### config.mk
export PLATFORM = asap7
export DESIGN_NAME = mc_controller
export DESIGN_NICKNAME = d
export VERILOG_FILES = /design/src/rtl/mc_controller.sv
export SDC_FILE = /design/constraint.sdc
export NUM_CORES = 1
export LEC_CHECK = 0
export ABC_AREA = 0
export BUFFER_PORTS_ARGS = -buffer_cell BUFx2_ASAP7_75t_R
export CAP_MARGIN = 10
export CORE_UTILIZATION = 30
export CORNER = BC
export CTS_CLUSTER_SIZE = 24
export DETAILED_ROUTE_END_ITERATION = 6
export HOLD_SLACK_MARGIN = 10.0
export PLACE_DENSITY = 0.52
export SKIP_LAST_GASP = 1
export SYNTH_ARGS = -nofsm -noshare
export SYNTH_HDL_FRONTEND = slang
export SYNTH_SLANG_ARGS = --single-unit
### constraint.sdc
# times in ps, capacitances in fF
create_clock -name clk -period 700 [get_ports clk]
set_clock_uncertainty 15 [all_clocks]
set_input_delay 70 -clock clk [delete_from_list [all_inputs] [get_ports clk]]
set_output_delay 70 -clock clk [all_outputs]
set_load 2 [all_outputs]
### src/rtl/mc_controller.sv
// Multicycle RV32I controller: FETCH/DECODE/EXEC/MEM/WB sequencing with a variable-latency memory handshake.
// Latency: ALU 4, branch/JAL/JALR 3, load 5, store 4 cycles with zero-wait memory; strobes decode combinationally.
// Backpressure: mem_req is held until mem_ready; a bounded wait (MEM_TIMEOUT) ends in a sticky timeout trap.
module mc_controller #(
    parameter int MEM_TIMEOUT = 16,
    parameter int EN_TIMEOUT  = 1,
    parameter int CNT_W       = 32
) (
    input  logic             clk,
    input  logic             reset,
    input  logic             go_contr,
    input  logic [6:0]       opcode,
    input  logic [2:0]       func3,
    input  logic [6:0]       func7,
    input  logic             comp,
    input  logic             mem_ready,
    output logic             irEn,
    output logic             pcEn,
    output logic [1:0]       pc_select,
    output logic             aluSrc,
    output logic             regWrite,
    output logic [1:0]       memToReg,
    output logic             isByte,
    output logic             isHalf,
    output logic             isWord,
    output logic             memRead,
    output logic             memWrite,
    output logic             mem_req,
    output logic             halted,
    output logic             trap,
    output logic [1:0]       trap_cause,
    output logic [CNT_W-1:0] retired
);

    localparam logic [6:0] OPC_LUI    = 7'b0110111;
    localparam logic [6:0] OPC_AUIPC  = 7'b0010111;
    localparam logic [6:0] OPC_JAL    = 7'b1101111;
    localparam logic [6:0] OPC_JALR   = 7'b1100111;
    localparam logic [6:0] OPC_BRANCH = 7'b1100011;
    localparam logic [6:0] OPC_LOAD   = 7'b0000011;
    localparam logic [6:0] OPC_STORE  = 7'b0100011;
    localparam logic [6:0] OPC_OPIMM  = 7'b0010011;
    localparam logic [6:0] OPC_OP     = 7'b0110011;
    localparam logic [6:0] OPC_SYSTEM = 7'b1110011;

    localparam logic [1:0] CAUSE_ILLEGAL = 2'b01;
    localparam logic [1:0] CAUSE_TIMEOUT = 2'b10;
    localparam logic [1:0] CAUSE_SIZE    = 2'b11;

    typedef enum logic [2:0] {
        S_IDLE,
        S_FETCH,
        S_DECODE,
        S_EXEC,
        S_MEM,
        S_WB,
        S_HALT,
        S_TRAP
    } state_t;

    state_t      state;
    logic [15:0] waitCnt;

    logic isLui, isAuipc, isJal, isJalr, isBranch, isLoad, isStore, isOpImm, isOp, isSystem;
    logic isLegal, badSize, finishesInExec;
    logic memStage, timeoutHit, complete;

    // func7 carries no meaning for this revision's control decisions.
    logic unusedFunc7;
    assign unusedFunc7 = ^func7;

    assign isLui    = (opcode == OPC_LUI);
    assign isAuipc  = (opcode == OPC_AUIPC);
    assign isJal    = (opcode == OPC_JAL);
    assign isJalr   = (opcode == OPC_JALR);
    assign isBranch = (opcode == OPC_BRANCH);
    assign isLoad   = (opcode == OPC_LOAD);
    assign isStore  = (opcode == OPC_STORE);
    assign isOpImm  = (opcode == OPC_OPIMM);
    assign isOp     = (opcode == OPC_OP);
    assign isSystem = (opcode == OPC_SYSTEM);

    assign isLegal = isLui | isAuipc | isJal | isJalr | isBranch | isLoad |
                     isStore | isOpImm | isOp | isSystem;

    // Loads reject the RV64/reserved widths; stores only have byte/half/word.
    assign badSize = (isLoad  && (func3 == 3'b011 || func3 == 3'b110 || func3 == 3'b111)) ||
                     (isStore && (func3[2] || func3 == 3'b011));

    assign finishesInExec = isBranch | isJal | isJalr;

    assign memStage = (state == S_FETCH) || (state == S_MEM);

    // mem_ready in the deadline cycle still wins over the timeout.
    assign timeoutHit = (EN_TIMEOUT != 0) && memStage && !mem_ready &&
                        (waitCnt == 16'(MEM_TIMEOUT));

    assign complete = (state == S_WB) ||
                      (state == S_EXEC && finishesInExec) ||
                      (state == S_MEM && isStore && mem_ready);

    // Datapath strobes decoded from the current state and instruction fields.
    always_comb begin
        irEn      = 1'b0;
        pcEn      = 1'b0;
        pc_select = 2'b00;
        aluSrc    = 1'b0;
        regWrite  = 1'b0;
        memToReg  = 2'b00;
        isByte    = 1'b0;
        isHalf    = 1'b0;
        isWord    = 1'b0;
        memRead   = 1'b0;
        memWrite  = 1'b0;
        mem_req   = 1'b0;
        unique case (state)
            S_FETCH: begin
                mem_req = 1'b1;
                memRead = 1'b1;
                isWord  = 1'b1;
                irEn    = mem_ready;
            end
            S_EXEC: begin
                aluSrc = !(isOp || isBranch);
                if (isBranch) begin
                    pcEn      = 1'b1;
                    pc_select = comp ? 2'b01 : 2'b00;
                end
                if (isJal || isJalr) begin
                    regWrite  = 1'b1;
                    memToReg  = 2'b10;
                    pcEn      = 1'b1;
                    pc_select = isJalr ? 2'b10 : 2'b01;
                end
            end
            S_MEM: begin
                mem_req  = 1'b1;
                aluSrc   = 1'b1;
                memRead  = isLoad;
                memWrite = isStore;
                isByte   = (func3[1:0] == 2'b00);
                isHalf   = (func3[1:0] == 2'b01);
                isWord   = (func3[1:0] == 2'b10);
                // A store retires on the handshake, so the PC advances here.
                if (isStore && mem_ready) begin
                    pcEn = 1'b1;
                end
            end
            S_WB: begin
                regWrite = 1'b1;
                pcEn     = 1'b1;
                aluSrc   = !(isOp || isBranch);
                if (isLoad) begin
                    memToReg = 2'b01;
                end else if (isLui) begin
                    memToReg = 2'b11;
                end
            end
            default: begin
            end
        endcase
    end

    // Sequencer, memory wait counter, retire counter and sticky halt/trap status.
    always_ff @(posedge clk or posedge reset) begin
        if (reset) begin
            state      <= S_IDLE;
            waitCnt    <= 16'd0;
            retired    <= '0;
            halted     <= 1'b0;
            trap       <= 1'b0;
            trap_cause <= 2'b00;
        end else if (complete) begin
            retired <= retired + CNT_W'(1);
            waitCnt <= 16'd0;
            state   <= go_contr ? S_FETCH : S_IDLE;
        end else begin
            unique case (state)
                S_IDLE: begin
                    if (go_contr) begin
                        waitCnt <= 16'd0;
                        state   <= S_FETCH;
                    end
                end
                S_FETCH, S_MEM: begin
                    if (mem_ready) begin
                        waitCnt <= 16'd0;
                        // Stores completed above; only fetch and load remain here.
                        state   <= (state == S_FETCH) ? S_DECODE : S_WB;
                    end else if (timeoutHit) begin
                        state      <= S_TRAP;
                        trap       <= 1'b1;
                        trap_cause <= CAUSE_TIMEOUT;
                    end else if (waitCnt != 16'hFFFF) begin
                        waitCnt <= waitCnt + 16'd1;
                    end
                end
                S_DECODE: begin
                    if (!isLegal) begin
                        state      <= S_TRAP;
                        trap       <= 1'b1;
                        trap_cause <= CAUSE_ILLEGAL;
                    end else if (badSize) begin
                        state      <= S_TRAP;
                        trap       <= 1'b1;
                        trap_cause <= CAUSE_SIZE;
                    end else if (isSystem) begin
                        state  <= S_HALT;
                        halted <= 1'b1;
                    end else begin
                        state <= S_EXEC;
                    end
                end
                S_EXEC: begin
                    if (isLoad || isStore) begin
                        waitCnt <= 16'd0;
                        state   <= S_MEM;
                    end else begin
                        state <= S_WB;
                    end
                end
                default: begin
                    // HALT and TRAP are terminal until reset; WB always completes.
                end
            endcase
        end
    end

endmodule

==> results.toml, run 1 <==
[setup_path]
timing.rr.end = "retired[26]"
crit_slowest_cell = "DFFASRHQNx1"
path_cells = "INVx1 > AND3x1 > AND3x1 > NOR3x2 > INVx1 > BUFx2"
worst_setup_path_start_kind = "flip-flop"
worst_r2r_path_depth = 7
path_class = "reg -> out"
critPathArrivalTime_ps = 286
crit_path_end = "pcEn"
required_ps = 615
crit_path_end_kind = "primary output"
cp_max_fo = 15
reg2reg_from = "state[1]"
rrSetupSlack_ps = 341
slowest_delay_ps = 79
critPathLaunch = "state[1]"

[power]
switching_power_uw = 179
power.total_uw = 402
leakage_nw = 29.4
switching_share_pct = 44.5
pwr-share-comb_pct = 50.5
p_clk_share_pct = 17.3
cell_internal_pwr_uw = 223
seqPwrFrac_pct = 32.2
pwr_density_cell_mw_per_mm2 = 6820
max-vdd-ir-drop_v = 0.00189

[synthesis]
syn_area_per_cell_um2 = 0.136
synth_top_area_share_pct = 42.3
synthTopCellsByCount = "INVx1, DFFASRHQNx1, AO21x1"
synth_top_area_cell = "DFFASRHQNx1"
yosysMostFrequentCell = "INVx1"
yosysWarnings = 1
synth.top_cells.by_area = "DFFASRHQNx1, XNOR2x2, INVx1, AO21x1, OR3x1"
ys.flop_type = "DFFASRHQNx1"
ys_ff_latch = 55
synthCells = 362
synth_cell_type_count = 34
yosysSeqAreaShare_pct = 42.3
async_reset_ff_share_pct = 100
syn_area_um2 = 49.3

[cts]
cts_tree = "built"
clkLatencyLatePin_ps = 48
cts_made_buffers = 5
holdBufCountCts = 0
clkSinkCount = 55
clk_path_buf_depth = 2
cts_setup_buffers = 0
htree_levels = 2
post_cts_resized = 0
cts_root_buffer = "BUFx4"
path_clk_slew_ps = 23

[route]
drt_iter0_drc = 92
wl_m4_um = 77
routed_wl_um = 969
wl_m2_um = 395
route.m3.wl_um = 461
via_per_inst = 6.42
num_vias = 3646
firstDrtPassIters = 2
wl_per_cell_um = 1.71
drcViolationCount = 0
drt.antenna.violating_nets = 0

[timing]
finalSetupViolCount = 0
hold_viol = 0
fmax_ghz = 2.70
finalSetupTns_ps = 0
min_period_over_period_pct = 52.9
drv_slew = 0
rsz0062_at_grt = "false"
worstMarginPinSlew_ps = 127
fin_crit_ps = 371
slew_headroom_pct = 60.2

[cells_and_area]
n_fill_cell = 834
finalNetCount = 495
drive_gt1_share_pct = 27.4
diodes = 0
multi_input_area_um2 = 24.1
seqCellArea_um2 = 20.8
area_growth_pct = 19.7

[placed_design]
gp_congestion = 0.534
io_buffer_count = 64
place_hpwl_um = 710

[status]
status = "finished, final reports clean"

[floorplan]
initial_utilization_pct = 30.5
die_y_um = 14.8
core-area_um2 = 162
fp.dieW_um = 14.8
pin_count = 72
rows = 47
die_area_um2 = 219

[grt]
grt_first_pass_wirelength_mm = 1.57
grt_usage_pct = 5.53
overflow = 0
grt_max_degree = 56
grt_pass1_vias = 3387

[min_path]
hp-class = "reg -> reg"

[run]
maxCapViolations = 0
-- per-layer routing --
metal  GRT usage (%)  vias up  share of wire [%]
M5              1.30        0                3.6
M3              10.7      172                 48
M4              2.66       46                7.9
M2              12.5     2044                 41
M7                 0        -                  0
M6                 0        0                  0
M1                 -     1384                  -
-- flip-flops by register name (all words and copies together) (netlist names) --
signal / cells
state: 3
retired: 32
waitCnt: 16
halted: 1
trap: 1
trap_cause: 2
-- area by class of cell --
| type | count | share of cell area, % |
|---|---|---|
| Clock buffer | 6 | 1.16 |
| Clock inverter | 2 | 0.717 |
| Inverter | 68 | 5.05 |
| Multi-Input combinational cell | 223 | 40.9 |
| Sequential cell | 55 | 35.4 |
| Tap cell | 94 | 4.65 |
| Tie cell | 55 | 4.08 |
| Timing Repair Buffer | 65 | 8.06 |
-- how the worst min path moves through the flow --
stage	cells past startpoint	slack [ps]	startpoint	endpoint
CTS	1	27	trap_cause[1]	trap_cause[1]
global route	1	28	trap_cause[1]	trap_cause[1]
finish	1	26	trap_cause[1]	trap_cause[1]
detailed placement	1	26	trap_cause[1]	trap_cause[1]
global placement	1	26	trap_cause[1]	trap_cause[1]
floorplan	1	24	trap_cause[1]	trap_cause[1]
-- layout by cell type, fill, tap and decap left out, drive strengths merged, types with 13 or more instances in the layout --
master     instances
NOR2              18
BUF               71
INV               69
OR3               24
OR4               15
TIEHI             55
AND3              15
XNOR2             25
AO21              25
AND2              13
DFFASRHQN         55
-- metrics by stage --
stage	instance area (µm²)	instances	worst slack, ps	utilization, %	hold WS (ps)
floorplan	51.6	416	397	-	24.2
global placement	57.8	560	340	35.8	25.9
detailed placement	57.8	560	340	35.8	26.4
CTS	58.9	568	330	36.4	26.8
global route	58.9	568	319	36.4	28.4
finish	58.9	568	329	36.4	26.3
-- kinds of logic after synthesis --
logic type	Yosys count	synth area share (%)
AO/OA/AOI/OAI	68	14.8
flip-flops	55	42.3
XOR/XNOR	26	8.56
buffers and inverters	83	8.61
other	1	0.0888
AND/OR/NAND/NOR	129	25.6
-- power groups by stage --
stage                     sequential [mW]  combinational (mW)  clock [mW]
after detailed placement            0.132               0.204           0
final                               0.129               0.203      0.0696
after floorplan                     0.118               0.185           0
after global placement              0.132               0.203           0
after CTS                           0.129               0.204      0.0713
after global routing                0.131               0.213      0.0745
-- critical path, delay by kind of cell (launching register included) --
family	cells	cell delay (ps)
buffers and inverters	3	69
flip-flops	1	79
AND/OR/NAND/NOR	3	86
No activity file was read; power rests on OpenSTA's default activity.
==> run 2: changes to the inputs <==
--- a/config.mk
+++ b/config.mk
@@ -5,7 +5,7 @@
 export SDC_FILE = /design/constraint.sdc
 export NUM_CORES = 1
 export LEC_CHECK = 0
-export ABC_AREA = 0
+export ABC_AREA = 1
 export BUFFER_PORTS_ARGS = -buffer_cell BUFx2_ASAP7_75t_R
 export CAP_MARGIN = 10
 export CORE_UTILIZATION = 30
@@ -13,7 +13,7 @@
 export CTS_CLUSTER_SIZE = 24
 export DETAILED_ROUTE_END_ITERATION = 6
 export HOLD_SLACK_MARGIN = 10.0
-export PLACE_DENSITY = 0.52
+export PLACE_DENSITY = 0.53
 export SKIP_LAST_GASP = 1
 export SYNTH_ARGS = -nofsm -noshare
 export SYNTH_HDL_FRONTEND = slang
==> constraint.sdc (replaced) <==
# times in ps, capacitances in fF
create_clock -name clk -period 300 [get_ports clk]
set_clock_uncertainty 15 [all_clocks]
set_input_delay 30 -clock clk [delete_from_list [all_inputs] [get_ports clk]]
set_output_delay 30 -clock clk [all_outputs]
set_load 2 [all_outputs]
==> run 2 against run 1 <==
Sequential power increased by 130%; count of clock-buffer cells in the layout increased by 1; largest cell class unchanged; flip-flop and latch count unchanged; die area increased by 17%; combinational power increased to 3.3 times the previous value.
==> results.toml, run 2 <==
[floorplan]
pin_count = 72
die_y_um = 16.0
core-area_um2 = 193
initial_utilization_pct = 30.7
rows = 51
fp.dieW_um = 16.0
die_area_um2 = 257

[setup_path]
path_cells = "INVx4 > AND3x2 > AND4x2 > NOR2x2 > INVx4 > BUFx2"
crit_path_end = "pcEn"
cp_max_fo = 13
critPathLaunch = "state[2]"
critPathTopFamily = "simple AND/OR/NAND/NOR gates"
reg2reg_from = "state[0]"
worst_setup_path_start_kind = "flip-flop"
crit_path_end_kind = "primary output"
worst-path-buf-inv = 3
path_class = "reg -> out"
crit_slowest_cell = "DFFASRHQNx1"
cp_common_cell = "INVx4"
required_ps = 255
worst_r2r_path_depth = 12
critPathArrivalTime_ps = 244
slowest_delay_ps = 60
timing.rr.end = "waitCnt[3]"
rrSetupSlack_ps = 27
path_depth = 6

[timing]
min_period_over_period_pct = 96.3
hold_viol = 0
rsz0062_at_grt = "false"
worst_slack_ps = 11.1
finalSetupViolCount = 0
worstMarginPinSlew_ps = 155
drv_slew = 0
finalSetupTns_ps = 0
fin_crit_ps = 289
whs_ps = 6.14
fmax_ghz = 3.46
slew_headroom_pct = 51.6

[placed_design]
pre_cts_ws_ps = 25.8
place_hpwl_um = 888
gp_congestion = 0.536
io_buffer_count = 64

[synthesis]
syn_area_um2 = 59.1
synthTopCellsByCount = "INVx1, DFFASRHQNx1, NOR2x1"
yosysSeqAreaShare_pct = 35.3
syn_area_per_cell_um2 = 0.128
synth.top_cells.by_area = "DFFASRHQNx1, NOR2x1, NAND2x1, XOR2x2, INVx1"
yosysWarnings = 1
ys.flop_type = "DFFASRHQNx1"
synth_cell_type_count = 35
synthCells = 460
ys_ff_latch = 55
yosysMostFrequentCell = "INVx1"
async_reset_ff_share_pct = 100
synth_top_area_cell = "DFFASRHQNx1"
synth_top_area_share_pct = 35.3

[route]
dr.max_layer_used = "M5"
wl_m2_um = 470
firstDrtPassIters = 4
via_per_inst = 5.84
num_vias = 4077
wl_m4_um = 78
route.m3.wl_um = 545
drt.antenna.violating_nets = 0
routed_wl_mm = 1.13
wl_per_cell_um = 1.62
drt_iter0_drc = 78
drcViolationCount = 0

[status]
status = "finished, final reports clean"

[cells_and_area]
finalNetCount = 618
mostFrequentLayoutCell = "INVx1"
drive_gt1_share_pct = 30.7
area_growth_pct = 19.8
multi_input_area_um2 = 33.5
n_fill_cell = 1017
seqCellArea_um2 = 20.8
diodes = 0
final_cell_mix = "INVx1, BUFx2, NOR2x1, DFFASRHQNx1, TIEHIx1"
reg_top3 = "retired x32, waitCnt x16, state x3"
top_register = "retired"
largest_reg_flops = 32

[power]
max-vdd-ir-drop_v = 0.00448
pwr-share-comb_pct = 59.0
switching_share_pct = 46.5
seqPwrFrac_pct = 26.6
power.total_mw = 1.14
cell_internal_pwr_uw = 611
switching_power_uw = 531
leakage_nw = 38.8
p_clk_share_pct = 14.5
pwr_density_cell_mw_per_mm2 = 16100

[grt]
grt_usage_pct = 5.47
grt_first_pass_wirelength_mm = 1.87
grt_max_degree = 56
grt_pass1_vias = 3976
overflow = 0

[cts]
cts_tree = "built"
cts_made_buffers = 5
clkSinkCount = 55
path_clk_slew_ps = 22
htree_levels = 2
clk_path_buf_depth = 2
clkLatencyLatePin_ps = 46
cts_root_buffer = "BUFx4"

[run]
maxCapViolations = 0

[min_path]
hp-class = "in -> async"
run 2: routing by layer:
metal / vias up / track usage (%)
M2: 2223 / 12.4
M3: 157 / 10.9
M4: 41 / 1.92
M6: 0 / 0
M1: 1656 / -
M7: - / 0
M5: 0 / 1.49
run 2: per-stage QoR:
stage	util (%)	instance area, µm²	cells
floorplan	-	61.4	514
global placement	35.7	68.8	678
detailed placement	35.7	68.8	678
CTS	36.4	70.1	691
global route	36.8	70.8	698
finish	36.8	70.8	698
run 2: worst min path at each step:
stage                               end  slack (ps)
after detailed placement           trap          23
after global routing      trap_cause[0]          14
after floorplan                    trap          21
after CTS                 trap_cause[0]          14
after global placement             trap          23
final                       retired[17]           6
run 2: kinds of logic (layout without fill, tap and decap cells):
group,Yosys count,in the layout,share of synthesized area (%)
other,1,55,0.0740
AOI/OAI and AO/OA,80,80,14.6
buffers and inverters,93,175,8.02
DFF,55,55,35.3
xor gates and xnor gates,23,23,6.24
and+or+nand+nor,208,208,35.8
run 2: cell type report:
type,instances,share of cell area (%)
sequential,55,29.4
multi-input combinational,311,47.3
timing repair buffer,82,8.86
clock buffer,7,1.30
inverter,86,5.54
tap,102,4.20
tie,55,3.40
run 2: timing repair:
item | in CTS | in global routing
endpoints found under the setup margin | 0 | 1
endpoints found under the hold margin | 36 | 0
hold buffers | 6 | 0
setup buffers | 0 | 7
gates resized for setup | 0 | 1
run 2: power groups by stage:
stage / Clock, mW / Combinational, mW / Sequential (mW)
2_1_floorplan: 0 / 0.548 / 0.311
3_3_place_gp: 0 / 0.631 / 0.324
3_5_place_dp: 0 / 0.634 / 0.324
4_1_cts: 0.169 / 0.636 / 0.318
5_1_grt: 0.177 / 0.709 / 0.307
6_report: 0.165 / 0.673 / 0.303
run 2: tightest hold or removal path, cell delays in order:
cell	delay (ps)
BUFx2	10
BUFx2	12
INVx1	5
BUFx3	41
==> run 3: changes to the inputs <==
==> constraint.sdc (replaced) <==
# times in ps, capacitances in fF
create_clock -name clk -period 265 [get_ports clk]
set_clock_uncertainty 15 [all_clocks]
set_input_delay 26.5 -clock clk [delete_from_list [all_inputs] [get_ports clk]]
set_output_delay 26.5 -clock clk [all_outputs]
set_load 2 [all_outputs]
==> run 3 against run 2 <==
Setup slack got worse by 2.4 ps; register-to-register slack got worse by 17 ps; wire length increased by 2.6%; via count grew 2.7%; combinational power rose by 16%; first-iteration DRC count grew 21%; cell area rose by 0.99%; utilization rose by 0.36 points; die area unchanged; hold slack improved by 4.8 ps; clock power down 2%; largest cell class unchanged.
==> results.toml, run 3 (same netlist as run 2, synthesis figures left out) <==
[status]
status = "finished, final reports clean"

[floorplan]
die_y_um = 16.0
die_area_um2 = 257
pin_count = 72
fp.dieW_um = 16.0
core-area_um2 = 193
initial_utilization_pct = 30.7
rows = 51

[setup_path]
crit_slowest_cell = "DFFASRHQNx1"
critPathTopFamily = "simple AND/OR/NAND/NOR gates"
path_class = "reg -> out"
slowest_delay_ps = 54
crit_path_end_kind = "primary output"
worst-path-buf-inv = 3
required_ps = 224
critPathArrivalTime_ps = 215
cp_max_fo = 6
worst_setup_path_start_kind = "flip-flop"
path_cells = "INVx4 > AND3x1 > AND4x2 > NOR2x2 > INVx5 > BUFx2"

[timing]
finalSetupTns_ps = 0
fin_crit_ps = 256
drv_slew = 0
slew_headroom_pct = 58.9
fmax_ghz = 3.90
hold_viol = 0
min_period_over_period_pct = 96.7
worstMarginPinSlew_ps = 132
finalSetupViolCount = 0
worst_slack_ps = 8.70
rsz0062_at_grt = "false"

[cells_and_area]
drive_gt1_share_pct = 31.7
top_register = "retired"
largest_reg_flops = 32
n_fill_cell = 1015
finalNetCount = 628
reg_top3 = "retired x32, waitCnt x16, state x3"
seqCellArea_um2 = 20.8
final-instance-count-excl-fill = 708
mostFrequentLayoutCell = "INVx1"
design_area_um2 = 71.5
area_growth_pct = 21.0
final_cell_mix = "INVx1, BUFx2, NOR2x1, DFFASRHQNx1, TIEHIx1"
diodes = 0
multi_input_area_um2 = 33.4

[power]
leakage_nw = 39.9
switching_power_uw = 617
seqPwrFrac_pct = 26.7
max-vdd-ir-drop_v = 0.00496
pwr_density_cell_mw_per_mm2 = 17900
p_clk_share_pct = 12.5
pwr-share-comb_pct = 60.8
switching_share_pct = 48.1
cell_internal_pwr_uw = 665

[cts]
cts_tree = "built"
htree_levels = 2
cts_root_buffer = "BUFx4"
clk_path_buf_depth = 2
path_clk_slew_ps = 25
clkSinkCount = 55
clkLatencyLatePin_ps = 47
cts_made_buffers = 5

[route]
drt.antenna.violating_nets = 0
drt_iter0_drc = 94
via_per_inst = 5.92
wl_per_cell_um = 1.64
firstDrtPassIters = 3
routed_wl_mm = 1.16
num_vias = 4188
drcViolationCount = 0

[placed_design]
placed_cell_area_um2 = 70.0
place_hpwl_um = 909
io_buffer_count = 64
dp_cells = 691
gp_congestion = 0.530
pre_cts_ws_ps = 15.1

[grt]
grt_max_degree = 56
grt_first_pass_wirelength_mm = 1.91
overflow = 0
grt_usage_pct = 5.57
grt_pass1_vias = 4061

[min_path]
hp-class = "in -> async"

[run]
maxCapViolations = 0
run 3: changes by cell type in the layout (fill, tap and decap cells not counted), sizes merged:
cell / delta
BUF: +8
INV: +2
run 3: what timing repair did:
action	4_1_cts	5_1_grt
gates resized for setup	1	0
hold buffers	7	1
endpoints found under the setup margin	1	0
setup buffers	2	0
endpoints found under the hold margin	60	1
run 3: power groups by stage:
stage,clock (mW),combinational (mW),sequential (mW)
after floorplan,0,0.621,0.352
after global placement,0,0.766,0.350
after detailed placement,0,0.771,0.350
after CTS,0.165,0.788,0.343
after global routing,0.175,0.815,0.346
final,0.161,0.779,0.343
run 3: layout make-up:
cell class,instances,share of cell area [%]
clock buffers,5,0.714
clock inverters,2,0.285
inverters,86,5.51
multi-input cells,311,46.8
flip-flops and latches,55,29.2
well taps,102,4.16
tie cells,55,3.36
repair buffers,92,10.0
run 3: metrics by stage:
step / utilization (%) / total power [mW] / hold slack, ps
after floorplan: - / 0.972 / 21.0
after global placement: 36.3 / 1.12 / 22.7
after detailed placement: 36.3 / 1.12 / 22.6
after CTS: 37.1 / 1.30 / 10.0
after global routing: 37.1 / 1.34 / 13.6
final: 37.1 / 1.28 / 11.0
run 3: layer usage:
metal	GRT usage [%]	wire length (µm)	vias to the layer above	share of wire (%)
M1	-	-	1676	-
M2	12.4	478	2318	41
M3	11.2	569	148	49
M4	1.77	69	46	6.0
M5	1.76	39	0	3.4
M6	0	0	0	0
M7	0	0	-	0
run 3: path summary, 6_finish.rpt:
path	from	endpoint	slack, ps	depth (start not counted)
max	state[2]	pcEn	9	6
min	reset	retired[3]	11	4
max reg2reg	state[2]	waitCnt[1]	10	11
min reg2reg	trap	trap	23	1
max in group asynchronous	reset	waitCnt[5]	190	4
min in group clk	func3[0]	trap_cause[0]	14	5
run 3: worst register-to-register path: cells and delay by family, from the launching register on:
family          cells  stage delay, ps
compound gates      3              34
buf+inv             6              99
flops               1              54
simple gates        2              40
